The PDK used here is IHP SG13G2 with a modified .lib file: the timing, capacitance and power values were changed, while the .lef, .gds and wire RC files are unchanged. All results below are for the modified .lib, and differ from what the original PDK gives.

==> config.mk <==
export PLATFORM = ihp-sg13g2
export DESIGN_NAME = regfile_wb_arbiter
export DESIGN_NICKNAME = d
export VERILOG_FILES = /design/src/rtl/regfile_wb_arbiter.sv
export SDC_FILE = /design/constraint.sdc
export NUM_CORES = 1
export LEC_CHECK = 0
export BUFFER_PORTS_ARGS = -buffer_cell sg13g2_buf_2
export CAP_MARGIN = 5
export CORE_MARGIN = 20
export CORE_UTILIZATION = 56
export DETAILED_ROUTE_END_ITERATION = 8
export LIB_FILES = /design/modified/sg13g2_stdcell_typ_1p20V_25C.lib
export PLACE_DENSITY = 0.88
export SYNTH_ARGS = -nofsm -noshare
export SYNTH_HDL_FRONTEND = slang
export SYNTH_SLANG_ARGS = --single-unit
==> constraint.sdc <==
create_clock -name clk -period 4.1 [get_ports clk]
set_clock_uncertainty 0.15 [all_clocks]
set_input_delay 0.82 -clock clk [delete_from_list [all_inputs] [get_ports clk]]
set_output_delay 0.82 -clock clk [all_outputs]
set_load 0.02 [all_outputs]
==> src/rtl/regfile_wb_arbiter.sv <==
// rtl/regfile_wb_arbiter.sv - two-requester register-file writeback arbiter with RAW scoreboard
// Registered single write port shared by ALU (A) and load/multicycle (M) paths.
module regfile_wb_arbiter #(
  parameter int XLEN  = 32,
  parameter int NREG  = 32,
  parameter int AW    = 5,
  parameter bit RR_EN = 1'b1
) (
  input  logic            clk,
  input  logic            rst,
  input  logic            a_valid,
  output logic            a_ready,
  input  logic [AW-1:0]   a_rd,
  input  logic [XLEN-1:0] a_data,
  input  logic            m_valid,
  output logic            m_ready,
  input  logic [AW-1:0]   m_rd,
  input  logic [XLEN-1:0] m_data,
  input  logic            alloc_valid,
  input  logic [AW-1:0]   alloc_rd,
  input  logic [AW-1:0]   rs1,
  input  logic [AW-1:0]   rs2,
  output logic            rs1_busy,
  output logic            rs2_busy,
  output logic [NREG-1:0] busy_vec,
  output logic            wb_we,
  output logic [AW-1:0]   wb_rd,
  output logic [XLEN-1:0] wb_data
);

  logic            prio_m_q, prio_m_d;
  logic            wb_we_q, wb_we_d;
  logic [AW-1:0]   wb_rd_q, wb_rd_d;
  logic [XLEN-1:0] wb_data_q, wb_data_d;
  logic [NREG-1:0] busy_q, busy_d;
  logic            grant_a, grant_m;
  logic [AW-1:0]   win_rd;
  logic [XLEN-1:0] win_data;

  // prio_m_q set means M wins the next contended cycle.
  always_comb begin
    grant_a = 1'b0;
    grant_m = 1'b0;
    if (!rst) begin
      if (a_valid && m_valid) begin
        grant_m = RR_EN ? prio_m_q : 1'b1;
        grant_a = !grant_m;
      end else begin
        grant_a = a_valid;
        grant_m = m_valid;
      end
    end
  end

  assign a_ready  = grant_a;
  assign m_ready  = grant_m;
  assign win_rd   = grant_m ? m_rd : a_rd;
  assign win_data = grant_m ? m_data : a_data;

  always_comb begin
    prio_m_d  = prio_m_q;
    wb_we_d   = 1'b0;
    wb_rd_d   = wb_rd_q;
    wb_data_d = wb_data_q;
    busy_d    = busy_q;
    if (a_valid && m_valid && !rst) begin
      prio_m_d = grant_a;
    end
    if ((grant_a || grant_m) && (win_rd != '0)) begin
      wb_we_d   = 1'b1;
      wb_rd_d   = win_rd;
      wb_data_d = win_data;
    end
    // Clear first so a same-cycle allocation (younger producer) wins.
    if (wb_we_q) begin
      busy_d[wb_rd_q] = 1'b0;
    end
    if (alloc_valid && (alloc_rd != '0)) begin
      busy_d[alloc_rd] = 1'b1;
    end
    busy_d[0] = 1'b0;
  end

  always_ff @(posedge clk) begin
    if (rst) begin
      prio_m_q  <= 1'b0;
      wb_we_q   <= 1'b0;
      wb_rd_q   <= '0;
      wb_data_q <= '0;
      busy_q    <= '0;
    end else begin
      prio_m_q  <= prio_m_d;
      wb_we_q   <= wb_we_d;
      wb_rd_q   <= wb_rd_d;
      wb_data_q <= wb_data_d;
      busy_q    <= busy_d;
    end
  end

  // The in-flight write lands before decode reads, so it never causes a stall.
  assign rs1_busy = busy_q[rs1] && !(wb_we_q && (wb_rd_q == rs1)) && (rs1 != '0);
  assign rs2_busy = busy_q[rs2] && !(wb_we_q && (wb_rd_q == rs2)) && (rs2 != '0);

  assign busy_vec = busy_q;
  assign wb_we    = wb_we_q;
  assign wb_rd    = wb_rd_q;
  assign wb_data  = wb_data_q;

endmodule

==> ihp-sg13g2_excerpts/config.mk <==
# From ihp-sg13g2/config.mk (excerpt)
# The design's config.mk overrides what is set with ?=.
export DONT_USE_CELLS += \
sg13g2_lgcp_1 \
sg13g2_sighold \
sg13g2_slgcp_1 \
sg13g2_dfrbp_2
export IO_PLACER_V ?= Metal2
export IO_PLACER_H ?= Metal3
export MIN_ROUTING_LAYER    ?= Metal2
export MAX_ROUTING_LAYER    ?= Metal5
==> ihp-sg13g2_excerpts/tech.lef <==
# From ihp-sg13g2/lef/sg13g2_tech.lef (excerpt)
LAYER Metal1
  TYPE ROUTING ;
  DIRECTION HORIZONTAL ;
  PITCH 0.42 ;
  WIDTH 0.16 ;
END Metal1
LAYER Metal2
  TYPE ROUTING ;
  DIRECTION VERTICAL ;
  PITCH 0.48 ;
  WIDTH 0.20 ;
END Metal2
LAYER Metal3
  TYPE ROUTING ;
  DIRECTION HORIZONTAL ;
  PITCH 0.42 ;
  WIDTH 0.20 ;
END Metal3
LAYER Metal4
  TYPE ROUTING ;
  DIRECTION VERTICAL ;
  PITCH 0.48 ;
  WIDTH 0.20 ;
END Metal4
LAYER Metal5
  TYPE ROUTING ;
  DIRECTION HORIZONTAL ;
  PITCH 0.42 ;
  WIDTH 0.20 ;
END Metal5
# From ihp-sg13g2/lef/sg13g2_stdcell.lef (excerpt)
SITE CoreSite
  CLASS CORE ;
  SIZE 0.48 BY 3.78 ;
END CoreSite
==> ihp-sg13g2_excerpts/setRC.tcl <==
# From ihp-sg13g2/setRC.tcl (excerpt)
# kohm/um and pF/um, for estimates until the routed wires are extracted.
set_layer_rc -layer Metal2 -resistance 2.53519E-03 -capacitance 1.69121E-04
set_layer_rc -layer Metal3 -resistance 1.54329E-03 -capacitance 1.82832E-04
set_layer_rc -layer Metal4 -resistance 6.31424E-04 -capacitance 1.66454E-04
set_layer_rc -layer Metal5 -resistance 6.84051E-04 -capacitance 8.57431E-05
set_wire_rc -signal -resistance 2.07259E-03 -capacitance 1.73072E-04
set_wire_rc -clock -resistance 2.48603E-03 -capacitance 1.44812E-04
==> ihp-sg13g2_excerpts/modified/cells.lib <==
/* modified .lib (not the original values) */
/* An excerpt, not the whole library; the values are the modified ones that the flow read. Cells:
   for some kinds of gate, the type with the most total area after synthesis (run 1). Some cells of
   the worst setup path after layout (run 1) are included. Some of that path's arcs have their delay
   table, with only the index points near the path's slews and loads. Where several tables fit an
   arc's edges, the slowest sets its delay; tables that set no delay on this path are left out. The
   other tables are samples, cut to their first index points. Everything else is left out. */
/* /design/modified/sg13g2_stdcell_typ_1p20V_25C.lib (modified) */
library (sg13g2_stdcell_typ_1p20V_25C) {
  delay_model : table_lookup;
  capacitive_load_unit (1,pf);
  leakage_power_unit : "1pW";
  time_unit : "1ns";
  voltage_unit : "1V";
  nom_voltage : 1.2;
  power_lut_template (POWER_7x7ds1) {
    variable_1 : input_transition_time;
    variable_2 : total_output_net_capacitance;
  }
  lu_table_template (TIMING_DELAY_7x7ds1) {
    variable_1 : input_net_transition;
    variable_2 : total_output_net_capacitance;
  }
  power_lut_template (passive_POWER_7x1ds1) {
    variable_1 : input_transition_time;
  }
  cell (sg13g2_a21oi_1) {
    area : 9.072;
    cell_leakage_power : 99.595;
    pin (Y) {
      direction : "output";
      function : "!((A1*A2)+B1)";
      max_capacitance : 0.3;
      timing () {
        related_pin : "A1";
        timing_sense : negative_unate;
        timing_type : combinational;
        cell_rise (TIMING_DELAY_7x7ds1) {
          index_1 ("0.0186, 0.0966, 0.174");
          index_2 ("0.001, 0.0234, 0.039");
          values ( \
            "0.0436265, 0.166194, 0.249924", \
            "0.0675625, 0.196381, 0.280506", \
            "0.080665, 0.22176, 0.306956" \
          );
        }
      }
    }
    pin (A1) {
      direction : "input";
      capacitance : 0.00346601;
    }
    pin (A2) {
      direction : "input";
      capacitance : 0.00350691;
    }
    pin (B1) {
      direction : "input";
      capacitance : 0.00331003;
    }
  }
  cell (sg13g2_and4_1) {
    area : 14.5152;
    cell_leakage_power : 124.565;
    pin (X) {
      direction : "output";
      function : "(A*B*C*D)";
      max_capacitance : 0.3;
      timing () {
        related_pin : "A";
        timing_sense : positive_unate;
        timing_type : combinational;
        cell_fall (TIMING_DELAY_7x7ds1) {
          index_1 ("0.0186, 0.0966, 0.174");
          index_2 ("0.001, 0.0234, 0.039");
          values ( \
            "0.0838798, 0.159105, 0.20509", \
            "0.131054, 0.207994, 0.254183", \
            "0.161066, 0.240493, 0.286969" \
          );
        }
      }
    }
    pin (A) {
      direction : "input";
      capacitance : 0.00298591;
    }
    pin (B) {
      direction : "input";
      capacitance : 0.0031447;
    }
    pin (C) {
      direction : "input";
      capacitance : 0.0031389;
    }
    pin (D) {
      direction : "input";
      capacitance : 0.00314893;
    }
  }
  cell (sg13g2_buf_16) {
    area : 45.36;
    cell_leakage_power : 1052.9;
    pin (X) {
      direction : "output";
      function : "A";
      max_capacitance : 4.8;
    }
    pin (A) {
      direction : "input";
      capacitance : 0.0179024;
    }
  }
  cell (sg13g2_buf_2) {
    area : 9.072;
    pin (X) {
      direction : "output";
      function : "A";
      max_capacitance : 0.6;
      timing () {
        related_pin : "A";
        timing_sense : positive_unate;
        timing_type : combinational;
        cell_rise (TIMING_DELAY_7x7ds1) {
          index_1 ("0.0186, 0.0966");
          index_2 ("0.001, 0.0468, 0.078");
          values ( \
            "0.0734495, 0.165325, 0.222657", \
            "0.122496, 0.215787, 0.273056" \
          );
        }
        cell_fall (TIMING_DELAY_7x7ds1) {
          index_1 ("0.0186, 0.0966");
          index_2 ("0.001, 0.0468");
          values ( \
            "0.0799725, 0.160564", \
            "0.127501, 0.209795" \
          );
        }
      }
    }
    pin (A) {
      direction : "input";
      capacitance : 0.00275022;
    }
  }
  cell (sg13g2_dfrbpq_1) {
    area : 48.9888;
    cell_leakage_power : 627.935;
    pin (Q) {
      direction : "output";
      function : "IQ";
      max_capacitance : 0.3;
      timing () {
        related_pin : "CLK";
        timing_sense : non_unate;
        timing_type : rising_edge;
        cell_rise (TIMING_DELAY_7x7ds1) {
          index_1 ("0.0186, 0.0966, 0.174");
          index_2 ("0.001, 0.0234, 0.039");
          values ( \
            "0.129739, 0.183891, 0.219844", \
            "0.160923, 0.215553, 0.251601", \
            "0.182228, 0.236757, 0.272797" \
          );
        }
      }
    }
    pin (CLK) {
      direction : "input";
      capacitance : 0.00282507;
      internal_power () {
        rise_power (passive_POWER_7x1ds1) {
          index_1 ("0.0186, 0.0966");
          values ( \
            "0.0121515, 0.0117266" \
          );
        }
      }
    }
    pin (D) {
      direction : "input";
      capacitance : 0.00144801;
    }
    pin (RESET_B) {
      direction : "input";
      capacitance : 0.00518839;
    }
    ff (IQ,IQN) {
      clear : "RESET_B'";
      clocked_on : "CLK";
      next_state : "D";
    }
  }
  cell (sg13g2_inv_1) {
    area : 5.4432;
    cell_leakage_power : 52.9227;
    pin (Y) {
      direction : "output";
      function : "!(A)";
      max_capacitance : 0.3;
      timing () {
        related_pin : "A";
        timing_sense : negative_unate;
        timing_type : combinational;
        cell_rise (TIMING_DELAY_7x7ds1) {
          index_1 ("0.0186, 0.0966, 0.174");
          index_2 ("0.001, 0.0234, 0.039");
          values ( \
            "0.0158348, 0.0653706, 0.0986655", \
            "0.0306717, 0.0980818, 0.132703", \
            "0.0380837, 0.123993, 0.162652" \
          );
        }
      }
    }
    pin (A) {
      direction : "input";
      capacitance : 0.00289612;
    }
  }
  cell (sg13g2_mux2_1) {
    area : 18.144;
    cell_leakage_power : 147.803;
    pin (X) {
      direction : "output";
      function : "(!S*A0)+(S*A1)";
      max_capacitance : 0.3;
      internal_power () {
        related_pin : "S";
        rise_power (POWER_7x7ds1) {
          index_1 ("0.0186, 0.0966, 0.174");
          index_2 ("0.001, 0.0234, 0.039");
          values ( \
            "0.00989368, 0.0103085, 0.0103385", \
            "0.00979412, 0.0101879, 0.0102516", \
            "0.00976011, 0.0100768, 0.0101439" \
          );
        }
      }
    }
    pin (A0) {
      direction : "input";
      capacitance : 0.00308641;
    }
    pin (A1) {
      direction : "input";
      capacitance : 0.00320192;
    }
    pin (S) {
      direction : "input";
      capacitance : 0.00560584;
    }
  }
  cell (sg13g2_mux4_1) {
    area : 38.1024;
    pin (X) {
      direction : "output";
      function : "(A0*(!S0*!S1))+(A1*(S0*!S1))+(A2*(!S0*S1))+(A3*(S0*S1))";
      max_capacitance : 0.3;
      timing () {
        related_pin : "S0";
        timing_sense : negative_unate;
        timing_type : combinational;
        when : "(A2 * !A3 * S1)";
        cell_fall (TIMING_DELAY_7x7ds1) {
          index_1 ("0.174, 0.3294, 0.6408");
          index_2 ("0.001, 0.0234");
          values ( \
            "0.212942, 0.279128", \
            "0.243415, 0.309445", \
            "0.288943, 0.355192" \
          );
        }
      }
    }
    pin (A0) {
      direction : "input";
      capacitance : 0.00308846;
    }
    pin (A1) {
      direction : "input";
      capacitance : 0.00306331;
    }
    pin (A2) {
      direction : "input";
      capacitance : 0.00308697;
    }
    pin (A3) {
      direction : "input";
      capacitance : 0.00315552;
    }
    pin (S0) {
      direction : "input";
      capacitance : 0.00915615;
    }
    pin (S1) {
      direction : "input";
      capacitance : 0.00557004;
    }
  }
  cell (sg13g2_nand2_1) {
    area : 7.2576;
    cell_leakage_power : 50.3723;
    pin (Y) {
      direction : "output";
      function : "!(A*B)";
      max_capacitance : 0.3;
    }
    pin (A) {
      direction : "input";
      capacitance : 0.00343426;
    }
    pin (B) {
      direction : "input";
      capacitance : 0.00354396;
    }
  }
  cell (sg13g2_nand2b_1) {
    area : 9.072;
    pin (Y) {
      direction : "output";
      function : "!(!A_N*B)";
      max_capacitance : 0.3;
      timing () {
        related_pin : "A_N";
        timing_sense : positive_unate;
        timing_type : combinational;
        cell_fall (TIMING_DELAY_7x7ds1) {
          index_1 ("0.0186, 0.0966");
          index_2 ("0.001, 0.0234");
          values ( \
            "0.0657828, 0.16662", \
            "0.099601, 0.201061" \
          );
        }
      }
    }
    pin (A_N) {
      direction : "input";
      capacitance : 0.00266819;
    }
    pin (B) {
      direction : "input";
      capacitance : 0.00360019;
    }
  }
  cell (sg13g2_nand3b_1) {
    area : 12.7008;
    pin (Y) {
      direction : "output";
      function : "!(!A_N*B*C)";
      max_capacitance : 0.3;
      timing () {
        related_pin : "B";
        timing_sense : negative_unate;
        timing_type : combinational;
        cell_fall (TIMING_DELAY_7x7ds1) {
          index_1 ("0.0966, 0.174");
          index_2 ("0.001, 0.0234, 0.039");
          values ( \
            "0.0850793, 0.237236, 0.335713", \
            "0.102917, 0.269892, 0.370185" \
          );
        }
      }
    }
    pin (A_N) {
      direction : "input";
      capacitance : 0.00264485;
    }
    pin (B) {
      direction : "input";
      capacitance : 0.00353798;
    }
    pin (C) {
      direction : "input";
      capacitance : 0.00355791;
    }
  }
  cell (sg13g2_nor2b_1) {
    area : 9.072;
    cell_leakage_power : 134.166;
    pin (Y) {
      direction : "output";
      function : "!(A+!B_N)";
      max_capacitance : 0.3;
      timing () {
        related_pin : "A";
        timing_sense : negative_unate;
        timing_type : combinational;
        cell_rise (TIMING_DELAY_7x7ds1) {
          index_1 ("0.0186, 0.0966, 0.174");
          index_2 ("0.001, 0.0234, 0.039");
          values ( \
            "0.0434461, 0.206748, 0.317655", \
            "0.0716525, 0.250133, 0.361181", \
            "0.086858, 0.291266, 0.404066" \
          );
        }
      }
      internal_power () {
        related_pin : "B_N";
        rise_power (POWER_7x7ds1) {
          index_1 ("0.0186, 0.0966, 0.174");
          index_2 ("0.001, 0.0234");
          values ( \
            "0.00427852, 0.00444254", \
            "0.00418083, 0.00439076", \
            "0.00414812, 0.00434095" \
          );
        }
      }
    }
    pin (A) {
      direction : "input";
      capacitance : 0.0026896;
    }
    pin (B_N) {
      direction : "input";
      capacitance : 0.00208466;
    }
  }
  cell (sg13g2_o21ai_1) {
    area : 9.072;
    cell_leakage_power : 136.771;
    pin (Y) {
      direction : "output";
      function : "!((A1+A2)*B1)";
      max_capacitance : 0.3;
      timing () {
        related_pin : "B1";
        timing_sense : negative_unate;
        timing_type : combinational;
        when : "(!A1 * A2)";
        cell_rise (TIMING_DELAY_7x7ds1) {
          index_1 ("0.0186, 0.0966");
          index_2 ("0.001, 0.0234");
          values ( \
            "0.0293567, 0.116327", \
            "0.055991, 0.164927" \
          );
        }
      }
    }
    pin (A1) {
      direction : "input";
      capacitance : 0.00323669;
    }
    pin (A2) {
      direction : "input";
      capacitance : 0.00320698;
    }
    pin (B1) {
      direction : "input";
      capacitance : 0.00308124;
    }
  }
  cell (sg13g2_or2_1) {
    area : 9.072;
    cell_leakage_power : 109.15;
    pin (X) {
      direction : "output";
      function : "(A+B)";
      max_capacitance : 0.3;
      timing () {
        related_pin : "A";
        timing_sense : positive_unate;
        timing_type : combinational;
        cell_rise (TIMING_DELAY_7x7ds1) {
          index_1 ("0.0186, 0.0966");
          index_2 ("0.001, 0.0234");
          values ( \
            "0.0546757, 0.118671", \
            "0.0907245, 0.155227" \
          );
        }
      }
    }
    pin (A) {
      direction : "input";
      capacitance : 0.00251812;
    }
    pin (B) {
      direction : "input";
      capacitance : 0.00234306;
    }
  }
  cell (sg13g2_tiehi) {
    area : 7.2576;
    cell_leakage_power : 59.2274;
    pin (L_HI) {
      direction : "output";
      function : "1";
    }
  }
  cell (sg13g2_xor2_1) {
    area : 14.5152;
    cell_leakage_power : 171.88;
    pin (X) {
      direction : "output";
      function : "(A^B)";
      max_capacitance : 0.3;
      timing () {
        related_pin : "A";
        timing_sense : non_unate;
        timing_type : combinational;
        cell_rise (TIMING_DELAY_7x7ds1) {
          index_1 ("0.0186, 0.0966, 0.174");
          index_2 ("0.001, 0.0234, 0.039");
          values ( \
            "0.0458064, 0.14872, 0.219206", \
            "0.0681249, 0.174538, 0.245253", \
            "0.081783, 0.196271, 0.267578" \
          );
        }
      }
    }
    pin (A) {
      direction : "input";
      capacitance : 0.00758376;
    }
    pin (B) {
      direction : "input";
      capacitance : 0.00677901;
    }
  }
}
Results with the modified .lib:
Word level (Yosys, flattened, before mapping)
Cells that the tools add are included.
{"block": "totals", "regBits": 71, "elab_cells": 55, "out_inout_bits": 74, "input_bits": 94}
{"block": "op_classes", "n_reduce_logical": 21, "n_mux": 17, "n_eq_ne": 2, "magnitude_cmp": 6, "bitwise": 3}
{"cell": "two-way mux 32 bit", "n": 3}
{"cell": "AND 32 bit", "n": 1}
{"cell": "NOT 32 bit", "n": 1}
{"cell": "OR 32 bit", "n": 1}
{"cell": "< comparator 5 x 6 -> 1 bit, second input constant", "n": 4}
{"cell": "nonzero test 5 bit", "n": 4}
{"cell": "logical AND 1 bit", "n": 12}
{"cell": "binary-select mux 1 bit (select 5 bit)", "n": 2}
{"cell": "demux 1 bit (select 5 bit)", "n": 2}
{"cell": "equality test 5 bit", "n": 2}
{"cell": ">= comparator 5 x 1 -> 1 bit, second input constant", "n": 2}
{"cell": "two-way mux 1 bit", "n": 9}
{"cell": "two-way mux 5 bit", "n": 1}
{"cell": "zero test 1 bit", "n": 4}
{"cell": "logical OR 1 bit", "n": 1}

Longest topological paths before layout
Gate-level depths: netlist (run 1).
{"block": "logic_depth", "depth_word": 9, "ltp_mapped": 8, "mapped_depth_nobuf": 6}

Worst setup path after synthesis (run 1)
OpenSTA, ideal clock, no wires.
{"block": "synth_path", "path_type": "input port to output port", "start": "input rs2[0]", "end": "output rs2_busy", "t_required_ps": 3130, "t_arrival_ps": 1596, "setup_slack_ps": 1534, "path_buffers": 1, "stages": 6, "path_cell_list": "buf_2 > nand2b_1 > nand4_1 > nand4_1 > nand3_1 > and4_1"}
{"block": "synth_via", "elab_chain_cells": 5, "word_cells_on_any_way": 8, "classes_between": "eq/ne: 1; mux: 2; reduce/logical: 5"}
{"element": "start: declaration", "line": "22", "text": "input logic [AW-1:0] rs2,"}
{"element": "parallel branches: the longest is 4 deep, another holds binary-select mux 1 bit (select 5 bit)"}
{"element": "logical AND 1 bit (*)", "line": "102", "text": "assign rs2_busy = busy_q[rs2] && !(wb_we_q && (wb_rd_q == rs2)) && (rs2 != '0);"}
{"element": "end: declaration", "line": "24", "text": "output logic rs2_busy,"}
Every way passes the cells marked *. The select of a mux whose other input is x is not followed.

Worst setup path after layout (run 1)
{"block": "layout_path", "start": "input rs2[1]", "end": "output rs2_busy"}
Same word-level chain as after synthesis.

Cells and area after synthesis (run 1), for the excerpt's cell types
{"cell_type": "dfrbpq_1", "n": 70, "total_area_um2": 3429.2}
{"cell_type": "mux2_1", "n": 77, "total_area_um2": 1397.1}
{"cell_type": "mux4_1", "n": 10, "total_area_um2": 381.0}
{"cell_type": "nor2b_1", "n": 39, "total_area_um2": 353.8}
{"cell_type": "o21ai_1", "n": 39, "total_area_um2": 353.8}
{"cell_type": "nand2_1", "n": 47, "total_area_um2": 341.1}
{"cell_type": "a21oi_1", "n": 32, "total_area_um2": 290.3}
{"cell_type": "buf_16", "n": 4, "total_area_um2": 181.4}
{"cell_type": "nand2b_1", "n": 19, "total_area_um2": 172.4}
{"cell_type": "xor2_1", "n": 9, "total_area_um2": 130.6}
{"cell_type": "buf_2", "n": 10, "total_area_um2": 90.7}
{"cell_type": "nand3b_1", "n": 7, "total_area_um2": 88.9}
{"cell_type": "and4_1", "n": 2, "total_area_um2": 29.0}
{"cell_type": "or2_1", "n": 2, "total_area_um2": 18.1}
{"cell_type": "inv_1", "n": 3, "total_area_um2": 16.3}
{"cell_type": "tiehi", "n": 1, "total_area_um2": 7.3}
{"cell_type": "other types (17)", "n": 70, "total_area_um2": 673.1}
{"cell_type": "all cells", "n": 441, "total_area_um2": 7954.3}

Worst setup path after layout (run 1), arc by arc
Extracted parasitics: loads include the wires, and delays are computed at the effective capacitance, not at the whole load.
{"block": "layout_path_start", "path_type": "input port to output port", "port_arrival_ns": 0.8200}
{"cell_type": "buf_2", "arc": "A to X", "edge_in_out": "rise to rise", "wire_delay_in_ns": 0.0000, "input_slew_ns": 0.0001, "fanout": 6, "load_cap_pF": 0.0445, "cell_delay_ns": 0.1482, "out_arrival_ns": 0.9682}
{"cell_type": "buf_1", "arc": "A to X", "edge_in_out": "rise to rise", "wire_delay_in_ns": 0.0007, "input_slew_ns": 0.1295, "fanout": 7, "load_cap_pF": 0.0538, "cell_delay_ns": 0.3178, "out_arrival_ns": 1.2868}
{"cell_type": "mux4_1", "arc": "S0 to X", "edge_in_out": "rise to fall", "wire_delay_in_ns": 0.0012, "input_slew_ns": 0.2928, "fanout": 1, "load_cap_pF": 0.0039, "cell_delay_ns": 0.2449, "out_arrival_ns": 1.5329}
{"cell_type": "nand2b_1", "arc": "A_N to Y", "edge_in_out": "fall to fall", "wire_delay_in_ns": 0.0000, "input_slew_ns": 0.0373, "fanout": 1, "load_cap_pF": 0.0039, "cell_delay_ns": 0.0868, "out_arrival_ns": 1.6197}
{"cell_type": "o21ai_1", "arc": "B1 to Y", "edge_in_out": "fall to rise", "wire_delay_in_ns": 0.0000, "input_slew_ns": 0.0607, "fanout": 1, "load_cap_pF": 0.0055, "cell_delay_ns": 0.0637, "out_arrival_ns": 1.6834}
{"cell_type": "nand3b_1", "arc": "B to Y", "edge_in_out": "rise to fall", "wire_delay_in_ns": 0.0000, "input_slew_ns": 0.1118, "fanout": 1, "load_cap_pF": 0.0048, "cell_delay_ns": 0.1150, "out_arrival_ns": 1.7984}
{"cell_type": "and4_1", "arc": "A to X", "edge_in_out": "fall to fall", "wire_delay_in_ns": 0.0000, "input_slew_ns": 0.0776, "fanout": 1, "load_cap_pF": 0.0051, "cell_delay_ns": 0.1336, "out_arrival_ns": 1.9321}
{"cell_type": "buf_2", "arc": "A to X", "edge_in_out": "fall to fall", "wire_delay_in_ns": 0.0001, "input_slew_ns": 0.0403, "fanout": 1, "load_cap_pF": 0.0235, "cell_delay_ns": 0.1327, "out_arrival_ns": 2.0648}
{"block": "layout_capture", "t_arrival_ns": 2.0652, "t_required_ns": 3.1300, "setup_slack_ns": 1.0648}

Results with the modified .lib:
==> key figures, run 1 <==
Hold path
  – Hold wc startpoint: prio_m_q
  – HP Class: reg2reg
  – WHS Path Cells: 2
  – Hold path endpoint: prio_m_q

Final layout
  – Fillcell total: 621
  – Final Net Count: 785
  – Area delta synth->final: 27.9%
  – ANT cells: 0
  – Fin cells: 699
  – Share of cells above drive strength 1: 0.270

Worst setup path
  – Worst EP required: 3.13 ns
  – Critical path endpoint category: output port
  – Max stage delay cell, worst path: buf_1
  – CP Cell Sequence: buf_2, buf_1, mux4_1, nand2b_1, o21ai_1, nand3b_1, and4_1, buf_2
  – Reg2Reg Capture Point: wb_data[10]
  – Critical Path AT: 2.07 ns
  – Critical path startpoint category: primary input
  – CP max FO: 7
  – Crit path kind: in2out
  – Crit Reg-Reg Startpoint: prio_m_q
  – Worst R2R Setup Slack: roughly 2.1 ns
  – R2R depth: 7
  – CP most frequent cell: buf_2
  – Max stage delay on crit path: 0.32 ns

Die
  – # Taps: 0
  – Die Wd: around 160 um
  – Total core area: 13400 um^2
  – Ports: 168
  – Initial core utilization: 0.592
  – Die Area: roughly 25000 um^2
  – # rows: 30
  – Die Ht: ~160 um

STA
  – Final Hold Viols: 0
  – Slew @ Worst Pin: 0.579 ns
  – Setup Viol. Count Final: 0
  – Fmax: 329 MHz
  – Max-fanout violation count: 1
  – Fin Setup TNS: 0 ns
  – Setup repair after global routing missed its margin: false
  – Max-slew violation count: 0
  – Worst Hold Slack: 0.164 ns
  – Final Cycle Share: 0.740
  – Relative slew slack: 0.769
  – Clock period minus worst slack: 3.04 ns

Clocking
  – TritonCTS clock tree: built
  – Resized cells post-CTS: 0
  – Clock slew at reported path FFs: 0.05 ns
  – TritonCTS Buffers: 17
  – CTS root buffer: buf_4
  – Clock latency on the worst-skew pair: 0.46 ns
  – Hold Buf Count CTS: 0
  – TritonCTS Sinks: 70
  – Postcts setup bufs: 0
  – Clock buffer depth: 2
  – H-tree levels: 4

Pwr
  – Max VDD drop: roughly 3400 uV
  – Comb pwr share: 0.158
  – Power Dens Cells: 195 nW/um^2
  – Switching Fraction: 0.184
  – Sw power: 0.366 mW
  – Sequential share of power: 0.554
  – Clock Power Share: 0.287
  – Cell-internal power: 1.62 mW
  – Leak: 254 nW
  – Power, Total: 1.99 mW

GRT
  – GR Util All Layers: 0.103
  – First-pass GRT wire length: 29200 um
  – Largest net degree at the start of global routing: 17
  – Vias in the first global route: 4074
  – GRT overflow: 0
  – Initial antenna violation count: 0

Run status
  – Outcome: finished, violations left
  – Failing checks: max-fanout violations

Drt
  – Remaining antenna violation count: 0
  – Drt wl/cell: 28.1 um
  – Total wire length: between 15000 and 20000 um
  – DR DRC count: 0
  – Routed vias: 4066
  – Via/cell ratio: 5.82
  – First DRT Iteration DRCs: 326
  – Pre-antenna DRT Iters: 4

Synthesis
  – Count of cell types in the netlist: 33
  – Synthesis-stage register bit count: 70
  – Sequential fraction of the synthesis area: 0.431
  – Synthesized area: 7950 um^2
  – Mapped Cells: 441
  – Most area-hungry cell type in the Yosys netlist: dfrbpq_1
  – Area share of the leading cell type in the synthesized netlist: 0.431
  – Synth top area cells: dfrbpq_1 43%, mux2_1 18%, mux4_1 4.8%
  – Synth Warn #: 1
  – Synthesized area per cell: 18.0 um^2

Flow run
  – Max cap viols: 0

Placement
  – Gpl congestion: around 0.63
  – # port buffers: around 170
  – Hpwl dp: roughly 16000 um
  – DP Cell Count: 672
-- critical path: cells and delay by family --
| family | cells | cell delay [ns] |
|---|---|---|
| muxes | 1 | 0.24 |
| and+or+nand+nor | 3 | 0.33 |
| AOI/OAI and AO/OA | 1 | 0.06 |
| buffers and inverters | 3 | 0.60 |
-- cell type report --
| class | count | area (um^2) | area share |
|---|---|---|---|
| Clock inverter | 10 | 54.4 | 0.00535 |
| Inverter | 3 | 16.3 | 0.00160 |
| Clock buffer | 17 | 392 | 0.0385 |
| Tie cell | 71 | 515 | 0.0506 |
| Multi-Input combinational cell | 333 | 4050 | 0.398 |
| Sequential cell | 70 | 3430 | 0.337 |
| Timing Repair Buffer | 195 | 1720 | 0.169 |
-- state kept, by name, summed over array words and instances (netlist names) --
register and cells:
busy_vec 31, prio_m_q 1, wb_rd 5, wb_we 1, wb_data 32
-- kinds of logic (layout without fill, tap and decap cells) --
logic type	Yosys count	in the layout	share of synthesized area
buffers and inverters	36	225	0.0577
other	2	71	0.00182
multiplexers	87	87	0.224
XOR/XNOR	11	11	0.0201
flip-flops	70	70	0.431
AO/OA/AOI/OAI	74	74	0.0865
AND/OR/NAND/NOR	161	161	0.179
-- synthesized netlist by cell type, drive strengths merged --
| master | instances |
|---|---|
| nand3 | 7 |
| and4 | 2 |
| xnor2 | 2 |
| and2 | 1 |
| buf | 33 |
| o21ai | 39 |
| nand4 | 8 |
| tiehi | 1 |
| nand3b | 7 |
| nand2 | 47 |
| mux2 | 77 |
| nor2b | 41 |
| a221oi | 2 |
| dfrbpq | 70 |
| tielo | 1 |
| xor2 | 9 |
| nor4 | 3 |
| nor2 | 19 |
| mux4 | 10 |
| a21oi | 33 |
| or2 | 2 |
| or4 | 1 |
| nor3 | 3 |
| inv | 3 |
| nand2b | 20 |
-- worst max path at each step --
stage	from	endpoint	cells after the start
floorplan	rs2[0]	rs2_busy	6
global placement	rs1[1]	rs1_busy	8
detailed placement	rs2[1]	rs2_busy	8
CTS	rs2[1]	rs2_busy	8
global route	rs2[1]	rs2_busy	8
finish	rs2[1]	rs2_busy	8
-- per-stage QoR --
stage	utilization	setup WS (ns)	cell area (um^2)
floorplan	-	1.53	8460
global placement	0.724	1.12	9730
detailed placement	0.724	1.07	9730
CTS	0.757	1.07	10200
global route	0.757	0.986	10200
finish	0.757	1.06	10200
-- layout by cell type (no fill, tap or decap), drive strengths merged --
cell type | synthesis | final
nor3 | 3 | 3
nor2b | 41 | 41
or2 | 2 | 2
xnor2 | 2 | 2
or4 | 1 | 1
o21ai | 39 | 39
a21oi | 33 | 33
a221oi | 2 | 2
nand2 | 47 | 47
mux2 | 77 | 77
inv | 3 | 13
mux4 | 10 | 10
nand2b | 20 | 20
nand3b | 7 | 7
tiehi | 1 | 70
dfrbpq | 70 | 70
and4 | 2 | 2
xor2 | 9 | 9
tielo | 1 | 1
nand4 | 8 | 8
buf | 33 | 212
nor4 | 3 | 3
and2 | 1 | 1
nor2 | 19 | 19
nand3 | 7 | 7
-- power by group through the flow --
stage | clock network [mW] | logic [mW] | registers, mW
after global placement | 0 | 0.302 | 1.11
after CTS | 0.577 | 0.312 | 1.10
final | 0.571 | 0.314 | 1.10
after floorplan | 0 | 0.194 | 1.13
after global routing | 0.603 | 0.333 | 1.10
after detailed placement | 0 | 0.311 | 1.11
-- routing by layer --
metal | part of all wire | GRT usage | routed length, um | vias to the layer above
Metal5 | 0 | 0 | 0 | -
Metal4 | 0.043 | 0.00142 | 854 | 0
Metal3 | 0.44 | 0.160 | 8610 | 173
Metal2 | 0.52 | 0.264 | 10200 | 1847
Metal1 | - | - | - | 2046
Note: power is estimated with default switching activity, not from simulation.
==> run 2: changes to the inputs <==
--- a/config.mk
+++ b/config.mk
@@ -8,10 +8,10 @@
 export BUFFER_PORTS_ARGS = -buffer_cell sg13g2_buf_2
 export CAP_MARGIN = 5
 export CORE_MARGIN = 20
-export CORE_UTILIZATION = 56
+export CORE_UTILIZATION = 52
 export DETAILED_ROUTE_END_ITERATION = 8
 export LIB_FILES = /design/modified/sg13g2_stdcell_typ_1p20V_25C.lib
-export PLACE_DENSITY = 0.88
+export PLACE_DENSITY = 0.82
 export SYNTH_ARGS = -nofsm -noshare
 export SYNTH_HDL_FRONTEND = slang
 export SYNTH_SLANG_ARGS = --single-unit
==> constraint.sdc (replaced) <==
create_clock -name clk -period 3.1 [get_ports clk]
set_clock_uncertainty 0.15 [all_clocks]
set_input_delay 0.62 -clock clk [delete_from_list [all_inputs] [get_ports clk]]
set_output_delay 0.62 -clock clk [all_outputs]
set_load 0.02 [all_outputs]
Results with the modified .lib:
==> key figures, run 2 (synthesized netlist as in run 1, its figures left out) <==
Drt
  – Via/cell ratio: 5.73
  – Total wire length: 19400 um
  – First DRT Iteration DRCs: approximately 230
  – Remaining antenna violation count: 0
  – Drt wl/cell: 27.6 um
  – DR DRC count: 0
  – Routed vias: ~4000
  – Pre-antenna DRT Iters: 4

Final layout
  – Most common cell after layout, fill and taps aside: buf_2
  – Max reg flops: 32
  – ANT cells: 0
  – Area delta synth->final: 28.3%
  – Fin cells: 703
  – Final Net Count: 789
  – Most frequent cells in the layout: 167 x buf_2, 77 x mux2_1, 70 x dfrbpq_1, 70 x tiehi, 47 x nand2_1
  – Fillcell total: between 700 and 800
  – Share of cells above drive strength 1: 0.270

Die
  – Ports: 168
  – Initial core utilization: 0.533
  – # Taps: 0
  – Die Ht: 164 um
  – # rows: 32
  – Die Wd: 164 um
  – Total core area: 14900 um^2
  – Die Area: 26800 um^2

Pwr
  – Leak: 340 nW
  – Max VDD drop: 2330 uV
  – Power Dens Cells: 257 nW/um^2

Clocking
  – Clock slew at reported path FFs: approximately 0.040 ns
  – Hold Buf Count CTS: 0
  – Resized cells post-CTS: 0
  – Postcts setup bufs: 0
  – H-tree levels: 4
  – TritonCTS Buffers: 17
  – TritonCTS Sinks: 70
  – Clock buffer depth: 2
  – TritonCTS clock tree: built
  – CTS root buffer: buf_4
  – Clock latency on the worst-skew pair: between 0.4 and 0.5 ns

Worst setup path
  – CP max FO: 8
  – Max stage delay cell, worst path: buf_1
  – Critical path startpoint category: primary input
  – Crit path kind: in2out
  – Max stage delay on crit path: 0.31 ns
  – Critical Path AT: 1.88 ns
  – CP Cell Sequence: buf_2, buf_1, buf_1, nand4_1, nand4_1, nand3_1, and4_1, buf_2
  – Worst EP required: 2.33 ns
  – Critical path endpoint category: output port

GRT
  – Largest net degree at the start of global routing: 17
  – First-pass GRT wire length: 29000 um
  – Vias in the first global route: ~4200
  – Initial antenna violation count: 0
  – GRT overflow: 0
  – GR Util All Layers: 0.0980

STA
  – Fin Setup TNS: 0 ns
  – Clock period minus worst slack: 2.65 ns
  – Max-fanout violation count: 1
  – Setup repair after global routing missed its margin: false
  – Final Cycle Share: 0.854
  – Max-slew violation count: 0
  – Relative slew slack: 0.759
  – Fmax: 378 MHz
  – Slew @ Worst Pin: 0.604 ns
  – Final Hold Viols: 0
  – Setup Viol. Count Final: 0

Placement
  – # port buffers: 166
  – Gpl congestion: 0.619
  – Hpwl dp: 16100 um
  – DP Cell Count: 676

Run status
  – Failing checks: max-fanout violations
  – Outcome: finished, violations left

Flow run
  – Max cap viols: 0

Hold path
  – HP Class: reg2reg
[run 2: final cells by class]
class	count	area, um^2	area share
Clock buffer	17	392	0.0384
Sequential cell	70	3430	0.336
Inverter	3	16.3	0.00160
Clock inverter	10	54.4	0.00533
Timing Repair Buffer	199	1750	0.171
Multi-Input combinational cell	333	4050	0.397
Tie cell	71	515	0.0505
[run 2: path summary, 6_finish.rpt]
check	start	endpoint	slack, ns	cells after the start
max	rs1[1]	rs1_busy	0.45	8
min	prio_m_q	prio_m_q	0.16	2
max reg2reg	prio_m_q	wb_data[30]	1.41	6
min reg2reg	prio_m_q	prio_m_q	0.16	2
[run 2: report_power, final]
group	total (mW)	internal, mW	switching [mW]
clock network	0.753	0.494	0.258
logic	0.417	0.226	0.190
registers	1.45	1.42	0.0309
[run 2: critical path, delay by kind of cell]
family / cells / cell delay, ns
buffers and inverters: 4 / 0.77
AND/OR/NAND/NOR: 4 / 0.49
[run 2: metrics by stage]
stage               utilization  hold WS, ns  worst slack (ns)  total power [mW]  cell area, um^2
detailed placement        0.654        0.153             0.498              1.89             9760
global route              0.684        0.184             0.411              2.71            10200
global placement          0.654        0.146             0.563              1.87             9760
CTS                       0.684        0.164             0.493              2.64            10200
floorplan                     -        0.129             0.934              1.75             8460
finish                    0.684        0.161             0.454              2.62            10200
[run 2: routing by layer]
metal   share of wire  GRT usage  wire length [um]  vias to the layer above
Metal1              -          -                 -                     2056
Metal2           0.49      0.231              9420                     1818
Metal3           0.47      0.164              9140                      155
Metal4          0.043    0.00568               826                        2
Metal5        0.00031          0                 6                        -
